`src/rtl/pipeline_hazard_ctrl.sv`:
```
// pipeline_hazard_ctrl
//   Hazard and stall scheduler for the 5-stage RV32 pipeline. Produces the
//   stall/flush controls for the IF/ID, ID/EX, EX/MEM and MEM/WB buffers,
//   the EX-stage operand forwarding selects, and sequences multi-cycle EX
//   operations and data-memory wait states. Also keeps saturating
//   stall/flush performance counters and a sticky multi-cycle timeout flag.
//
// Ports
//   clk, rst                 clock, synchronous active-high reset
//   Rs1D/Rs2D                source register addresses in ID
//   Rs1E/Rs2E/RdE            source/destination register addresses in EX
//   RdM/RdW, RegWriteM/W     destination and write enable in MEM / WB
//   ResultSrcE               EX result source (2'b01 = load)
//   PCSrcE                   taken branch/jump resolved in EX
//   MultiCycE, MultiCycDone  multi-cycle EX op present / result valid pulse
//   MemReqM, MemReadyM       MEM data access present / completes this cycle
//   StallF/D/E/M             hold PC, IF/ID, ID/EX, EX/MEM
//   FlushD/E/M/W             clear IF/ID, ID/EX, bubble EX/MEM, MEM/WB
//   ForwardAE/BE             operand select: 00 reg, 01 WB, 10 MEM
//   MultiStart               1-cycle start pulse to the multi-cycle unit
//   McError                  sticky multi-cycle timeout flag
//   StallCnt/FlushCnt        saturating counts of StallF / FlushE cycles
//   fsm_state                debug view of the FSM (0 IDLE, 1 MC_BUSY, 2 MEM_WAIT)
//
// Handshake: MultiStart is a single-cycle request; the unit answers with a
// single-cycle MultiCycDone. Memory accesses complete in the cycle where
// MemReqM and MemReadyM are both high.

module pipeline_hazard_ctrl #(
  parameter int MC_TIMEOUT = 64,
  parameter int CNT_W      = 32
) (
  input  logic             clk,
  input  logic             rst,
  input  logic [4:0]       Rs1D,
  input  logic [4:0]       Rs2D,
  input  logic [4:0]       Rs1E,
  input  logic [4:0]       Rs2E,
  input  logic [4:0]       RdE,
  input  logic [4:0]       RdM,
  input  logic [4:0]       RdW,
  input  logic             RegWriteM,
  input  logic             RegWriteW,
  input  logic [1:0]       ResultSrcE,
  input  logic             PCSrcE,
  input  logic             MultiCycE,
  input  logic             MultiCycDone,
  input  logic             MemReqM,
  input  logic             MemReadyM,
  output logic             StallF,
  output logic             StallD,
  output logic             StallE,
  output logic             StallM,
  output logic             FlushD,
  output logic             FlushE,
  output logic             FlushM,
  output logic             FlushW,
  output logic [1:0]       ForwardAE,
  output logic [1:0]       ForwardBE,
  output logic             MultiStart,
  output logic             McError,
  output logic [CNT_W-1:0] StallCnt,
  output logic [CNT_W-1:0] FlushCnt,
  output logic [1:0]       fsm_state
);

  typedef enum logic [1:0] {
    IDLE     = 2'd0,
    MC_BUSY  = 2'd1,
    MEM_WAIT = 2'd2
  } state_t;

  // Wide enough to hold MC_TIMEOUT-1, the terminal count.
  localparam int TW = (MC_TIMEOUT > 2) ? $clog2(MC_TIMEOUT) : 1;

  state_t        state;
  state_t        state_nxt;
  logic [TW-1:0] mc_cnt;
  logic          lw_stall;
  logic          mc_expire;
  logic          do_idle;

  function automatic logic [1:0] fwd_sel(
    input logic [4:0] rs,
    input logic       wr_m,
    input logic [4:0] rd_m,
    input logic       wr_w,
    input logic [4:0] rd_w
  );
    if (wr_m && rd_m != 5'd0 && rd_m == rs)      return 2'b10;
    else if (wr_w && rd_w != 5'd0 && rd_w == rs) return 2'b01;
    else                                         return 2'b00;
  endfunction

  assign ForwardAE = fwd_sel(Rs1E, RegWriteM, RdM, RegWriteW, RdW);
  assign ForwardBE = fwd_sel(Rs2E, RegWriteM, RdM, RegWriteW, RdW);

  assign lw_stall  = (ResultSrcE == 2'b01) && (RdE != 5'd0) &&
                     ((RdE == Rs1D) || (RdE == Rs2D));

  assign mc_expire = (state == MC_BUSY) && !MultiCycDone &&
                     (mc_cnt == TW'(MC_TIMEOUT - 1));

  // A completed memory wait behaves exactly like IDLE for that cycle, so a
  // multi-cycle op queued behind the access can start immediately.
  assign do_idle   = (state == IDLE) || ((state == MEM_WAIT) && MemReadyM);

  assign fsm_state = state;

  always_comb begin
    state_nxt  = state;
    StallF     = 1'b0;
    StallD     = 1'b0;
    StallE     = 1'b0;
    StallM     = 1'b0;
    FlushD     = 1'b0;
    FlushE     = 1'b0;
    FlushM     = 1'b0;
    FlushW     = 1'b0;
    MultiStart = 1'b0;
    if (do_idle) begin
      if (MemReqM && !MemReadyM) begin
        {StallF, StallD, StallE, StallM} = 4'b1111;
        FlushW    = 1'b1;
        state_nxt = MEM_WAIT;
      end else if (MultiCycE) begin
        MultiStart = 1'b1;
        {StallF, StallD, StallE} = 3'b111;
        FlushM    = 1'b1;
        state_nxt = MC_BUSY;
      end else begin
        StallF    = lw_stall;
        StallD    = lw_stall;
        FlushE    = lw_stall || PCSrcE;
        FlushD    = PCSrcE;
        state_nxt = IDLE;
      end
    end else if (state == MC_BUSY) begin
      if (MultiCycDone || mc_expire) begin
        // Result (or abort) lets EX/MEM capture; normal hazards apply again.
        StallF    = lw_stall;
        StallD    = lw_stall;
        FlushE    = lw_stall || PCSrcE;
        FlushD    = PCSrcE;
        state_nxt = IDLE;
      end else begin
        {StallF, StallD, StallE} = 3'b111;
        FlushM = 1'b1;
      end
    end else begin
      // MEM_WAIT, memory not ready yet.
      {StallF, StallD, StallE, StallM} = 4'b1111;
      FlushW = 1'b1;
    end
  end

  always_ff @(posedge clk) begin
    if (rst) begin
      state    <= IDLE;
      mc_cnt   <= '0;
      McError  <= 1'b0;
      StallCnt <= '0;
      FlushCnt <= '0;
    end else begin
      state <= state_nxt;
      if (state == MC_BUSY && state_nxt == MC_BUSY) mc_cnt <= mc_cnt + TW'(1);
      else                                          mc_cnt <= '0;
      if (mc_expire) McError <= 1'b1;
      if (StallF && StallCnt != {CNT_W{1'b1}}) StallCnt <= StallCnt + CNT_W'(1);
      if (FlushE && FlushCnt != {CNT_W{1'b1}}) FlushCnt <= FlushCnt + CNT_W'(1);
    end
  end

endmodule

```
`config.mk`:
```
export PLATFORM = ihp-sg13g2
export DESIGN_NAME = pipeline_hazard_ctrl
export DESIGN_NICKNAME = d
export VERILOG_FILES = /design/src/rtl/pipeline_hazard_ctrl.sv
export SDC_FILE = /design/constraint.sdc
export NUM_CORES = 1
export LEC_CHECK = 0
export BUFFER_PORTS_ARGS = -buffer_cell sg13g2_buf_2
export CAP_MARGIN = 20
export CORE_UTILIZATION = 59
export DETAILED_ROUTE_END_ITERATION = 6
export PLACE_DENSITY = 0.95
export SLEW_MARGIN = 20
export SYNTH_ARGS = -nofsm -noshare
export SYNTH_HDL_FRONTEND = slang
export SYNTH_SLANG_ARGS = --single-unit
export TNS_END_PERCENT = 1
```
`constraint.sdc`:
```
create_clock -name clk -period 2.4 [get_ports clk]
set_input_delay 0.12 -clock clk [delete_from_list [all_inputs] [get_ports clk]]
set_output_delay 0.12 -clock clk [all_outputs]
set_load 0.005 [all_outputs]
```
== After elaboration in Yosys (flattened, before gate mapping) ==
Index checks and enable logic that the tools add are counted.

* Flip-flop bits (word level): 73
* Output and inout port bits: 80

* Add/sub/neg operators: 3
* Equal/unequal tests: 13
* Multiplexer cells: 36
* Bitwise gates (word level): 1
* Reduce and logical (&&, ||, !) cells: 26

{| class="wikitable"
|+ Operator list
! operator !! number
|-
| $add A32 B1 Y32 const B || 2
|-
| $ne A32 B32 Y1 const B || 2
|-
| $eq A5 B5 Y1 || 6
|-
| $mux W1 || 30
|-
| $logic_and A1 B1 Y1 || 15
|-
| $reduce_bool A5 Y1 || 3
|-
| $mux W2 || 6
|-
| $add A6 B1 Y6 const B || 1
|-
| $eq A2 B1 Y1 const B || 3
|-
| $eq A6 B6 Y1 const B || 1
|-
| $logic_or A1 B1 Y1 || 4
|-
| $eq A2 B2 Y1 const B || 1
|-
| $logic_not A1 Y1 || 2
|-
| $logic_not A2 Y1 || 1
|-
| $reduce_or A2 Y1 || 1
|-
| $not A1 Y1 || 1
|}

== Logic depth before layout (Yosys ltp) ==
Gate-level depths: netlist of the first run.

* Depth in word-level cells: 11
* Mapped depth: 10
* Gate-level depth less buffers: 9

== Least setup slack after synthesis of the first run ==
Ideal clock, no wire load.

* Path type: register to register
* Start point: reg mc_cnt[0]
* End point: reg FlushCnt[10]
* Setup time: 0.124 ns
* Arrival time: 1.307 ns
* Required time: 2.276 ns
* Setup slack: 0.969 ns
* Cell stages (with the launch flop): 11
* Path buffers: 1
* Period minus slack after synthesis: 1.431 ns
* Path through: dfrbpq_1 -> nand4_1 -> o21ai_1 -> and2_1 -> a21o_2 -> inv_4 -> or4_1 -> buf_4 -> nor3_2 -> xnor2_1 -> nor2_1

* Cells in the longest elaborated chain, start to end: 7

{| class="wikitable"
|+ RTL lines
! element !! RTL line !! RTL
|-
| start: declaration || 78 || <nowiki>logic [TW-1:0] mc_cnt;</nowiki>
|-
| start signal: assignment || 166 || <nowiki>if (state == MC_BUSY && state_nxt == MC_BUSY) mc_cnt <= mc_cnt + TW'(1);</nowiki>
|-
| $eq A6 B6 Y1 || 102 || <nowiki>(mc_cnt == TW'(MC_TIMEOUT - 1));</nowiki>
|-
| $logic_and A1 B1 Y1 || 101 || <nowiki>assign mc_expire = (state == MC_BUSY) && !MultiCycDone &&</nowiki>
|-
| $logic_or A1 B1 Y1 || 139 || <nowiki>if (MultiCycDone || mc_expire) begin</nowiki>
|-
| $mux W1 || 139 ||
|-
| $mux W1 || 138 || <nowiki>end else if (state == MC_BUSY) begin</nowiki>
|-
| $mux W1 || 121 || <nowiki>if (do_idle) begin</nowiki>
|-
| $logic_and A1 B1 Y1 || 170 || <nowiki>if (FlushE && FlushCnt != {CNT_W{1'b1}}) FlushCnt <= FlushCnt + CNT_W'(1);</nowiki>
|-
| end signal: assignment || 170 ||
|-
| end: declaration || 63 || <nowiki>output logic [CNT_W-1:0] FlushCnt,</nowiki>
|}

No other way between the ends.
A chain may end at the register's enable or synchronous reset.

== Final worst setup path of the first run ==
* Start point: reg StallCnt[17]
* End point: reg StallCnt[19]

* Cells in the longest elaborated chain, start to end: 2

{| class="wikitable"
|+ RTL lines
! element !! RTL line !! RTL
|-
| start: declaration || 62 || <nowiki>output logic [CNT_W-1:0] StallCnt,</nowiki>
|-
| start signal: assignment || 169 || <nowiki>if (StallF && StallCnt != {CNT_W{1'b1}}) StallCnt <= StallCnt + CNT_W'(1);</nowiki>
|-
| branches (longest 2 deep; another with $add A32 B1 Y32) || n/a ||
|}

Several ways; the timed one is not identified.

==> out/qor_table.md, run 1 <==
| Item | Value |
| --- | --- |
| Status | finished with violations |
| Failing checks | max-fanout violations |
| Share of total power in sequential cells | 61.8% |
| Worst slew margin relative to its limit | 82.3% |
| Fin Setup TNS | 0 ns |
| Top cells by area, synth | sg13g2_dfrbpq_1, sg13g2_xnor2_1, sg13g2_xor2_1 |
| Critical-path top delay cell | sg13g2_nand4_1 |
| Shortest period the worst path allows | 1.88 ns |
| Count of inserted tapcells | 0 |
| Placer congestion estimate | 0.529 |
| Synthesized netlist cell count | 509 |
| Combinational group share of total power | 6.9% |
| Arrival time worst endpoint | 2.09 ns |
| Leading register cell type out of synthesis | sg13g2_dfrbpq_1 |
| Clock latency on the worst-skew pair | 0.33 ns |
| Critical path cell sequence | nand4_1 -> nor3_2 -> and2_1 -> and3_1 -> a221oi_1 -> buf_1 -> a21o_1 -> a21oi_1 |
| Share of synthesized area occupied by flip-flops and latches | 44.9% |
| Number of buffers inserted by port buffering | 125 |
| Slowest cell delay on critical path | 0.30 ns |
| Switching portion of total power | 16.8% |
| DRT Wirelength | 17400 um |
| Min Hold Slack | 0.0864 ns |
| Die area | 22800 sq um |
| RSZ-0062 raised after global routing | false |
| Buffer cell driving the clock tree root | sg13g2_buf_4 |
| Initial Util | 60.7% |
| Final hold vios | 0 |
| WL per Instance | 24.0 um |
| CP startpoint kind | flip-flop |
| Initial antenna violation count | 0 |
| Number of I/O pins | 126 |
| Total setup violations reported at the end of the flow | 0 |
| Pwr dens | 271 nW/um^2 |
| Overall track demand over capacity in global routing | 10.5% |
| Number of routed nets with antenna violations | 0 |
| Post-synth cell types | 34 |
| Clk_skew | 0.00295 ns |
| Overflow after GRT | 0 |
| Endpoint kind of the worst setup timing path | flip-flop |
| Std cell rows | 30 |
| Kind of path behind the tightest hold check | input port to flip-flop |
| DR pass1 iterations | 5 |
| Num Clock Sinks | 73 |
| Antenna fix cells | 0 |
| Nets | 764 |
| Hold Path Sink | McError |
| Buffers plus inverters on the worst setup path | 1 |
| Register bit total from synthesis | 73 |
| Routed Metal4 length | 894 um |
| Internal Power | 2250 uW |
| Number of cells on the worst reg-to-reg path | 8 |
| Total standard cell area after synthesis | 7960 sq um |
| DPL Wire Length | 14100 um |
| Switching power | 454 uW |
| Reg-to-reg setup timing slack | 0.52 ns |
| Via count of the first global-routing pass | 4112 |
| Placeable core area | 13100 sq um |
| Worst hold stages | 5 |
| Area growth, synth to finish | 25.1% |
| Number of buffers on the longest clock path | 2 |
| Cell taking the most area after synthesis | sg13g2_dfrbpq_1 |
| Critical path class | flip-flop to flip-flop |
| Post-layout power | 2700 uW |
| Number of max-cap violations | 0 |
| Vias/cell | 5.74 |
| Maximum vdd drop | 8150 uV |
| CP max FO | 8 |
| Yosys warnings | 1 |
| Family with the most delay on the worst path | simple AND/OR/NAND/NOR gates |
| Level count of the clock H-tree | 4 |
| Share of the clock period used by the worst path after layout | 78.4% |
| Clk pwr share | 31.4% |
| CTS tree | done |
| Worst-margin pin slew | 0.445 ns |
| CTS clock-pin slew for the worst setup and hold paths | 0.03 ns |
| Count of final max-slew check failures | 0 |
| Die W | 151 um |
| Metal3 wire len | 6860 um |
| First-pass GRT wire length | 26900 um |
| Worst r2r dst | StallCnt[19] |
| Proportion of netlist area held by the largest area contributor | 44.9% |
| Via count | 4151 |
| Routed length on Metal2 | 9550 um |
| Residual DRC count | 0 |
| First DRT Iteration DRCs | 346 |
| Fraction of final layout cells with drive strength greater than 1 | 20.7% |
| Upper clock frequency limit | 531 MHz |
| P_leak | 0.244 uW |
| Die outline height | 151 um |
| Num CTS Buffers | 17 |
| Pin count of the biggest net entering global routing | 17 |
| Launch point of the worst hold path | MultiCycDone |
| Reg2Reg Launch Point | StallCnt[17] |
| Worst endpoint required time | 2.60 ns |
| Pins over their fanout limit | 1 |
| Average size of a mapped cell | 15.6 sq um |
[how the worst max path moves through the flow]
stage / startpoint / end / slack [ns] / cells after the start
after global placement: RdE[2] / StallCnt[20] / 0.60 / 9
after detailed placement: RdE[0] / StallCnt[19] / 0.51 / 9
after global routing: StallCnt[17] / StallCnt[19] / 0.39 / 8
after floorplan: mc_cnt[0] / FlushCnt[10] / 0.97 / 10
after CTS: StallCnt[17] / StallCnt[19] / 0.53 / 8
final: StallCnt[17] / StallCnt[19] / 0.52 / 8
[per-layer routing]
| layer | track usage [%] | vias up | part of all wire (%) |
|---|---|---|---|
| Metal1 | - | 2127 | - |
| Metal4 | 0.731 | 9 | 5.2 |
| Metal5 | 0 | - | 0.30 |
| Metal2 | 28.6 | 1855 | 55 |
| Metal3 | 14.4 | 160 | 40 |
[sequential cells by signal, indices dropped and copies added, names as in the netlist]
name	cells
fsm_state	2
StallCnt	32
mc_cnt	6
FlushCnt	32
McError	1
[stage by stage]
step	cell area [sq um]	instances	utilization, %	setup WS (ns)
2_1_floorplan	8480	581	-	0.969
3_3_place_gp	9510	698	72.5	0.598
3_5_place_dp	9510	698	72.5	0.505
4_1_cts	9960	723	75.9	0.527
5_1_grt	9960	723	75.9	0.387
6_report	9960	723	75.9	0.517
[cell usage in the layout (no fill, tap or decap), types with 2 or more instances in the layout]
cell type / n
sg13g2_nor3_1: 16
sg13g2_xor2_1: 38
sg13g2_buf_8: 16
sg13g2_nand2b_1: 5
sg13g2_nand2_1: 21
sg13g2_nor2_1: 75
sg13g2_buf_2: 125
sg13g2_tiehi: 73
sg13g2_mux2_1: 2
sg13g2_dfrbpq_1: 73
sg13g2_nor4_1: 13
sg13g2_nor2b_1: 4
sg13g2_nand3_1: 20
sg13g2_a21oi_1: 23
sg13g2_buf_1: 20
sg13g2_o21ai_1: 14
sg13g2_inv_1: 48
sg13g2_and4_1: 15
sg13g2_a21o_1: 8
sg13g2_or2_1: 2
sg13g2_a221oi_1: 4
sg13g2_nand4_1: 28
sg13g2_or3_1: 3
sg13g2_and2_1: 15
sg13g2_and3_1: 6
sg13g2_nand3b_1: 2
sg13g2_xnor2_1: 38
sg13g2_or4_1: 5
sg13g2_nor3_2: 5
[cell type report]
| class | instances | area [sq um] |
|---|---|---|
| clock buffers | 17 | 392 |
| repair buffers | 146 | 1300 |
| flip-flops and latches | 73 | 3580 |
| multi-input cells | 365 | 3890 |
| inverters | 42 | 234 |
| clock inverters | 7 | 38.1 |
| tie cells | 73 | 530 |
| fillers | 619 | 3160 |
[cells in the mapped netlist (all sizes together), types with 3 or more instances]
| cell | count |
|---|---|
| and3 | 6 |
| or4 | 5 |
| and2 | 15 |
| xnor2 | 38 |
| a21o | 9 |
| nand4 | 28 |
| nand2b | 5 |
| or3 | 3 |
| nor4 | 13 |
| nor2b | 5 |
| nor3 | 21 |
| nand2 | 21 |
| a21oi | 23 |
| buf | 28 |
| dfrbpq | 73 |
| xor2 | 38 |
| and4 | 15 |
| a221oi | 4 |
| o21ai | 14 |
| nand3 | 20 |
| inv | 42 |
| nor2 | 75 |
[power groups by stage]
| stage | Sequential (uW) | Clock (uW) | Combinational [uW] |
|---|---|---|---|
| floorplan | 1690 | 0 | 103 |
| CTS | 1670 | 861 | 182 |
| global placement | 1690 | 0 | 173 |
| detailed placement | 1690 | 0 | 180 |
| global route | 1670 | 916 | 205 |
| finish | 1670 | 847 | 186 |
[worst register-to-register path, stage by stage, from the launching register on]
cell and delay (ns):
sg13g2_dfrbpq_1 0.24, sg13g2_nand4_1 0.30, sg13g2_nor3_2 0.17, sg13g2_and2_1 0.20, sg13g2_and3_1 0.20, sg13g2_a221oi_1 0.21
sg13g2_buf_1 0.20, sg13g2_a21o_1 0.15, sg13g2_a21oi_1 0.08
[repair_timing]
action | CTS | global route
setup buffers | 0 | 0
hold buffers | 1 | 0
gates resized for setup | 0 | 0
hold endpoints to repair | 2 | 0
setup endpoints to repair | 0 | 0
[cells by family (layout without fill, tap and decap cells)]
logic type	Yosys count	count (layout)	share of synthesized area (%)
flip-flops	73	73	44.9
multiplexers	2	2	0.456
AND/OR/NAND/NOR	236	236	28.0
XOR/XNOR	76	76	13.9
AO/OA/AOI/OAI	51	51	6.54
other	1	73	0.0912
buffers and inverters	70	212	6.07
No activity file was read; power rests on OpenSTA's default activity.
==> inputs of run 2 (changes only) <==
- CORE_UTILIZATION: 59 -> 49
- PLACE_DENSITY: 0.95 -> 0.88
- clock period: 2.4 -> 1.54 ns (I/O delays scaled with it)
==> run 2 against run 1 <==
The run still ends with max-fanout violations unresolved. Sequential power rose by 56%. Final area rose by 5.0%. Final cell count rose by 5.9%. Sequential share of layout area fell by 1.6 points. Maximum frequency rose by 29%. Critical endpoint is now FlushCnt[8]. Largest power group unchanged.
==> out/qor_table.md, run 2 (synthesis results as in run 1) <==
| Item | Value | Delta |
| --- | --- | --- |
| Status | finished with violations |  |
| Failing checks | max-fanout violations |  |
| Endpoint kind of the worst setup timing path | flip-flop |  |
| Overflow after GRT | 0 | unchanged |
| Via count | 4174 | +0.55% |
| Number of max-cap violations | 0 | unchanged |
| P_leak | 0.393 uW | +61% |
| Fraction of final layout cells with drive strength greater than 1 | 23.8% | +3.0 points |
| Critical path class | flip-flop to flip-flop |  |
| DRT Wirelength | 18100 um | +4.0% |
| Internal Power | 3530 uW | +57% |
| Post-layout power | 4250 uW | +57% |
| Minimum setup slack in the final design | 0.0758 ns | -0.442 ns |
| Min Hold Slack | 0.0270 ns | -0.0594 ns |
| Clk pwr share | 30.9% | -0.5 points |
| First DRT Iteration DRCs | 222 | -36% |
| Residual DRC count | 0 | unchanged |
| Buffer cell driving the clock tree root | sg13g2_buf_4 |  |
| Initial Util | 50.3% | -10 points |
| Worst endpoint required time | 1.75 ns | -0.85 ns |
| Number of I/O pins | 126 | unchanged |
| Std cell rows | 33 | +10% |
| Worst slack, placed | -0.0576 ns | -0.563 ns |
| Most common library cell in the layout ignoring fill and taps | sg13g2_buf_2 |  |
| Final core utilization | 66.1% | -9.8 points |
| Layout fillers | 801 | +29% |
| Switching portion of total power | 16.8% | +0.044 points |
| Overall track demand over capacity in global routing | 9.08% | -1.4 points |
| Num Clock Sinks | 73 | unchanged |
| Combinational group share of total power | 7.8% | +0.9 points |
| Level count of the clock H-tree | 4 | unchanged |
| Worst-margin pin slew | 0.269 ns | -0.176 ns |
| Vias/cell | 5.45 | -5.1% |
| Number of routed nets with antenna violations | 0 | unchanged |
| Count of inserted tapcells | 0 | unchanged |
| Via count of the first global-routing pass | 4169 | +1.4% |
| Pwr dens | 406 nW/um^2 | +50% |
| Initial antenna violation count | 0 | unchanged |
| CTS tree | done |  |
| CP startpoint kind | flip-flop |  |
| First-pass GRT wire length | 27400 um | +2.0% |
| Share of total power in sequential cells | 61.3% | -0.5 points |
| Placeable core area | 15800 sq um | +20% |
| Largest regs | FlushCnt (32), StallCnt (32), mc_cnt (6) |  |
| Post-cts hold buffer count | 0 | -1 |
| Nets | 807 | +5.6% |
| Total setup violations reported at the end of the flow | 0 | unchanged |
| Number of buffers on the longest clock path | 2 | unchanged |
| Share of the clock period used by the worst path after layout | 95.1% | +17 points |
| WL per Instance | 23.6 um | -1.8% |
| Clock latency on the worst-skew pair | 0.33 ns | about the same |
| CTS clock-pin slew for the worst setup and hold paths | 0.03 ns | about the same |
| RSZ-0062 raised after global routing | true |  |
| Die outline height | 162 um | +7.5% |
| Clk_skew | 0.00463 ns | +0.00168 ns |
| Num CTS Buffers | 17 | unchanged |
| Pin count of the biggest net entering global routing | 17 | unchanged |
| Number of buffers inserted by port buffering | 125 | unchanged |
| Count of final max-slew check failures | 0 | unchanged |
| Switching power | 715 uW | +58% |
| Die area | 26400 sq um | +16% |
| Maximum vdd drop | 7870 uV | -3.5% |
| DPL Wire Length | 14600 um | +3.7% |
| Shortest period the worst path allows | 1.46 ns | -0.418 ns |
| DR pass1 iterations | 4 | -1 |
| Worst slew margin relative to its limit | 89.3% | +7.0 points |
| Kind of path behind the tightest hold check | input port to flip-flop |  |
| Area growth, synth to finish | 31.4% |  |
| Upper clock frequency limit | 683 MHz | +29% |
| Most frequent cells in the layout | sg13g2_buf_2, sg13g2_tiehi, sg13g2_nor2_1, sg13g2_dfrbpq_1, sg13g2_inv_1 |  |
| Final hold vios | 0 | unchanged |
| Antenna fix cells | 0 | unchanged |
| CP max FO | 6 | -2 |
| Pins over their fanout limit | 1 | unchanged |
| Die W | 162 um | +7.5% |
| Placer congestion estimate | 0.567 | +7.1% |
| Arrival time worst endpoint | 1.68 ns | -0.41 ns |
## run 2: final timing paths
| kind | from | to | slack, ns | cells past startpoint |
|---|---|---|---|---|
| max | mc_cnt[3] | FlushCnt[8] | 0.08 | 10 |
| min | rst | StallCnt[4] | 0.03 | 3 |
| max reg2reg | mc_cnt[3] | FlushCnt[8] | 0.08 | 10 |
| min reg2reg | McError | McError | 0.28 | 2 |
## run 2: repair_timing
item | CTS | global route
pin swaps | 1 | 16
setup buffers | 0 | 8
gates resized for setup | 2 | 29
endpoints found under the setup margin | 10 | 51
## run 2: stage by stage
| step | cells | cell area [sq um] | setup TNS, ns |
|---|---|---|---|
| CTS | 758 | 10300 | 0 |
| global placement | 734 | 9820 | -0.00260 |
| global route | 766 | 10500 | -0.455 |
| detailed placement | 734 | 9820 | -0.145 |
| floorplan | 581 | 8480 | 0 |
| finish | 766 | 10500 | 0 |
## run 2: routing by layer
layer / track usage (%) / wire length, um / up-vias
Metal5: 0 / 0 / -
Metal4: 0 / 774 / 0
Metal1: - / - / 2211
Metal2: 24.3 / 9810 / 1835
Metal3: 13.3 / 7470 / 128
## run 2: area by class of cell
cell class,count,area [sq um],share of cell area [%]
inverter,42,234,2.24
tie,73,530,5.07
multi-input combinational,365,3930,37.6
clock inverter,7,38.1,0.365
clock buffer,17,392,3.75
timing repair buffer,189,1740,16.7
sequential,73,3590,34.3
## run 2: power by group through the flow
stage	clock network [uW]	logic [uW]	registers [uW]
2_1_floorplan	0	161	2630
3_3_place_gp	0	291	2630
3_5_place_dp	0	300	2630
4_1_cts	1340	304	2600
5_1_grt	1430	366	2600
6_report	1310	333	2600
## run 2: worst max-delay path, cell delays in order (launching register included)
cell             delay, ns
sg13g2_dfrbpq_2       0.19
sg13g2_nand4_1        0.15
sg13g2_o21ai_1        0.11
sg13g2_and2_1         0.11
sg13g2_a21o_2         0.11
sg13g2_inv_4          0.05
sg13g2_or4_1          0.19
sg13g2_buf_4          0.10
sg13g2_nor3_1         0.16
sg13g2_xnor2_1        0.13
sg13g2_nor2_1         0.04
==> inputs of run 3 (changes only) <==
- PLACE_DENSITY: 0.88 -> default
- PLACE_DENSITY_LB_ADDON: default -> 0.25
==> run 3 against run 2 <==
The run still ends with max-fanout violations unresolved. Clock power about the same. Power about the same. Global-route usage down 0.29 points. Final cell count up 2.0%. Via count down 0.22%. First-iteration DRC count down 17%. Register-to-register slack worse by 0.05 ns. Combinational power about the same. Hold slack better by 0.026 ns. Critical path type unchanged. Largest power group unchanged.
==> out/qor_table.md, run 3 (synthesis results as in run 1) <==
| Item | Value | Delta |
| --- | --- | --- |
| Worst r2r dst | FlushCnt[28] |  |
| First DRT Iteration DRCs | 185 | -17% |
| Die outline height | 162 um | unchanged |
| Final core utilization | 66.5% | +0.40 points |
| Pwr dens | 404 nW/um^2 | -0.61% |
| CTS clock-pin slew for the worst setup and hold paths | 0.03 ns | about the same |
| Initial antenna violation count | 0 | unchanged |
| Endpoint kind of the worst setup timing path | flip-flop |  |
| Metal3 wire len | 6940 um | -7.1% |
| Area growth, synth to finish | 32.2% |  |
| DPL Wire Length | 14200 um | -2.9% |
| Shortest period the worst path allows | 1.51 ns | +0.0507 ns |
| Critical-path top delay cell | sg13g2_dfrbpq_1 |  |
| Clk_skew | 0.00399 ns | -0.000649 ns |
| Pin count of the biggest net entering global routing | 17 | unchanged |
| CP startpoint kind | flip-flop |  |
| Critical path class | flip-flop to flip-flop |  |
| Share of the clock period used by the worst path after layout | 98.4% | +3.3 points |
| Count of final max-slew check failures | 0 | unchanged |
| Slowest cell delay on critical path | 0.23 ns | +0.04 ns |
| CP max FO | 4 | -2 |
| Die W | 162 um | unchanged |
| Antenna fix cells | 0 | unchanged |
| DRT Wirelength | 17400 um | -3.8% |
| Residual DRC count | 0 | unchanged |
| Post-route standard cell area excluding fillers | 10500 sq um | +0.61% |
| Placeable core area | 15800 sq um | unchanged |
| Routed length on Metal2 | 9940 um | +1.3% |
| Buffer cell driving the clock tree root | sg13g2_buf_4 |  |
| Status | finished with violations |  |
| Kind of path behind the tightest hold check | input port to flip-flop |  |
| Worst slack, placed | -0.125 ns | -0.0676 ns |
| Fraction of final layout cells with drive strength greater than 1 | 23.0% | -0.71 points |
| Via count | 4165 | -0.22% |
| Overflow after GRT | 0 | unchanged |
| Number of buffers on the longest clock path | 2 | unchanged |
| Level count of the clock H-tree | 4 | unchanged |
| Initial Util | 50.3% | unchanged |
| Final hold vios | 0 | unchanged |
| Layout fillers | 815 | +1.7% |
| Worst slew margin relative to its limit | 89.0% | -0.28 points |
| Arrival time worst endpoint | 1.72 ns | +0.04 ns |
| Routed Metal4 length | 487 um | -37% |
| Hold Path Sink | McError |  |
| First-pass GRT wire length | 26900 um | -1.6% |
| Failing checks | max-fanout violations |  |
| Critical path cell sequence | and4_1 -> buf_1 -> nand4_1 -> buf_2 -> nor3_1 -> buf_1 -> nand4_1 -> xor2_1 -> nor2_1 |  |
| Largest regs | FlushCnt (32), StallCnt (32), mc_cnt (6) |  |
| Overall track demand over capacity in global routing | 8.79% | -0.29 points |
| Launch point of the worst hold path | MultiCycDone |  |
| Worst-margin pin slew | 0.276 ns | +0.00709 ns |
| Number of placed cells counting well taps | 749 | +2.0% |
| Num Clock Sinks | 73 | unchanged |
| Pins over their fanout limit | 1 | unchanged |
| Clock latency on the worst-skew pair | 0.33 ns | about the same |
| Count of inserted tapcells | 0 | unchanged |
| Vias/cell | 5.33 | -2.1% |
| Number of routed nets with antenna violations | 0 | unchanged |
| Via count of the first global-routing pass | 4236 | +1.6% |
| Reg2Reg Launch Point | FlushCnt[18] |  |
| Most common library cell in the layout ignoring fill and taps | sg13g2_buf_2 |  |
| Number of buffers inserted by port buffering | 125 | unchanged |
| Number of max-cap violations | 0 | unchanged |
| WL per Instance | 22.2 um | -5.6% |
| Nets | 822 | +1.9% |
| RSZ-0062 raised after global routing | true |  |
| Std cell rows | 33 | unchanged |
| Min Hold Slack | 0.0531 ns | +0.0260 ns |
| Upper clock frequency limit | 660 MHz | -3.3% |
| Placed cell area | 9920 sq um | +0.96% |
| Most frequent cells in the layout | sg13g2_buf_2, sg13g2_tiehi, sg13g2_nor2_1, sg13g2_dfrbpq_1, sg13g2_buf_1 |  |
| Worst hold stages | 5 | +2 |
| Num CTS Buffers | 17 | unchanged |
| P_leak | 0.380 uW | -3.1% |
| Number of I/O pins | 126 | unchanged |
| Number of cells on the worst reg-to-reg path | 9 | -1 |
| Placer congestion estimate | 0.529 | -6.8% |
| Worst endpoint required time | 1.75 ns | about the same |
| Filler-free cell count of the finished design | 781 | +2.0% |
| Minimum setup slack in the final design | 0.0251 ns | -0.0507 ns |
| Die area | 26400 sq um | unchanged |
| DR pass1 iterations | 4 | unchanged |
| CTS tree | done |  |
| Total setup violations reported at the end of the flow | 0 | unchanged |
| Maximum vdd drop | 7420 uV | -5.7% |
| Reg-to-reg setup timing slack | 0.03 ns | -0.05 ns |
-- run 3: metrics by stage --
stage	TNS, ns	total power [uW]
after detailed placement	-1.56	2930
after floorplan	0	2790
after global routing	-0.269	4400
after CTS	0	4250
after global placement	-0.185	2920
final	0	4250
-- run 3: worst max-delay path, delay by kind of cell, from the launching register on --
family	cells	cell delay (ns)
buffers and inverters	3	0.36
DFF	1	0.23
xor gates and xnor gates	1	0.13
and+or+nand+nor	5	0.68
-- run 3: how the worst max path moves through the flow --
stage | start | slack (ns) | to
6_report | FlushCnt[18] | 0.03 | FlushCnt[28]
2_1_floorplan | mc_cnt[0] | 0.11 | FlushCnt[10]
3_3_place_gp | RdE[2] | -0.03 | StallCnt[21]
3_5_place_dp | RdE[3] | -0.13 | StallCnt[19]
5_1_grt | FlushCnt[18] | -0.06 | FlushCnt[28]
4_1_cts | mc_cnt[3] | 0.0009 | FlushE
-- run 3: power by group --
group / switching (uW) / internal (uW)
Clock: 520 / 796
Combinational: 179 / 151
Sequential: 11.1 / 2590
-- run 3: final cells by class --
cell class                 count  area, sq um  share of cell area [%]
multi-input combinational    365         3910                    37.2
tie                           73          530                    5.04
timing repair buffer         204         1830                    17.4
sequential                    73         3580                    34.1
clock buffer                  17          392                    3.73
inverter                      42          234                    2.23
clock inverter                 7         38.1                   0.362
-- run 3: repair_timing --
action,in CTS,in global routing
setup buffers,0,7
setup endpoints to repair,6,60
hold endpoints to repair,2,0
gates resized for setup,3,25
hold buffers,1,0
cloned,0,0
pin swaps,1,17
-- run 3: per-layer routing --
metal | GRT usage (%) | part of all wire (%)
Metal2 | 22.6 | 57
Metal3 | 13.1 | 40
Metal5 | 0 | 0.023
Metal4 | 0.516 | 2.8
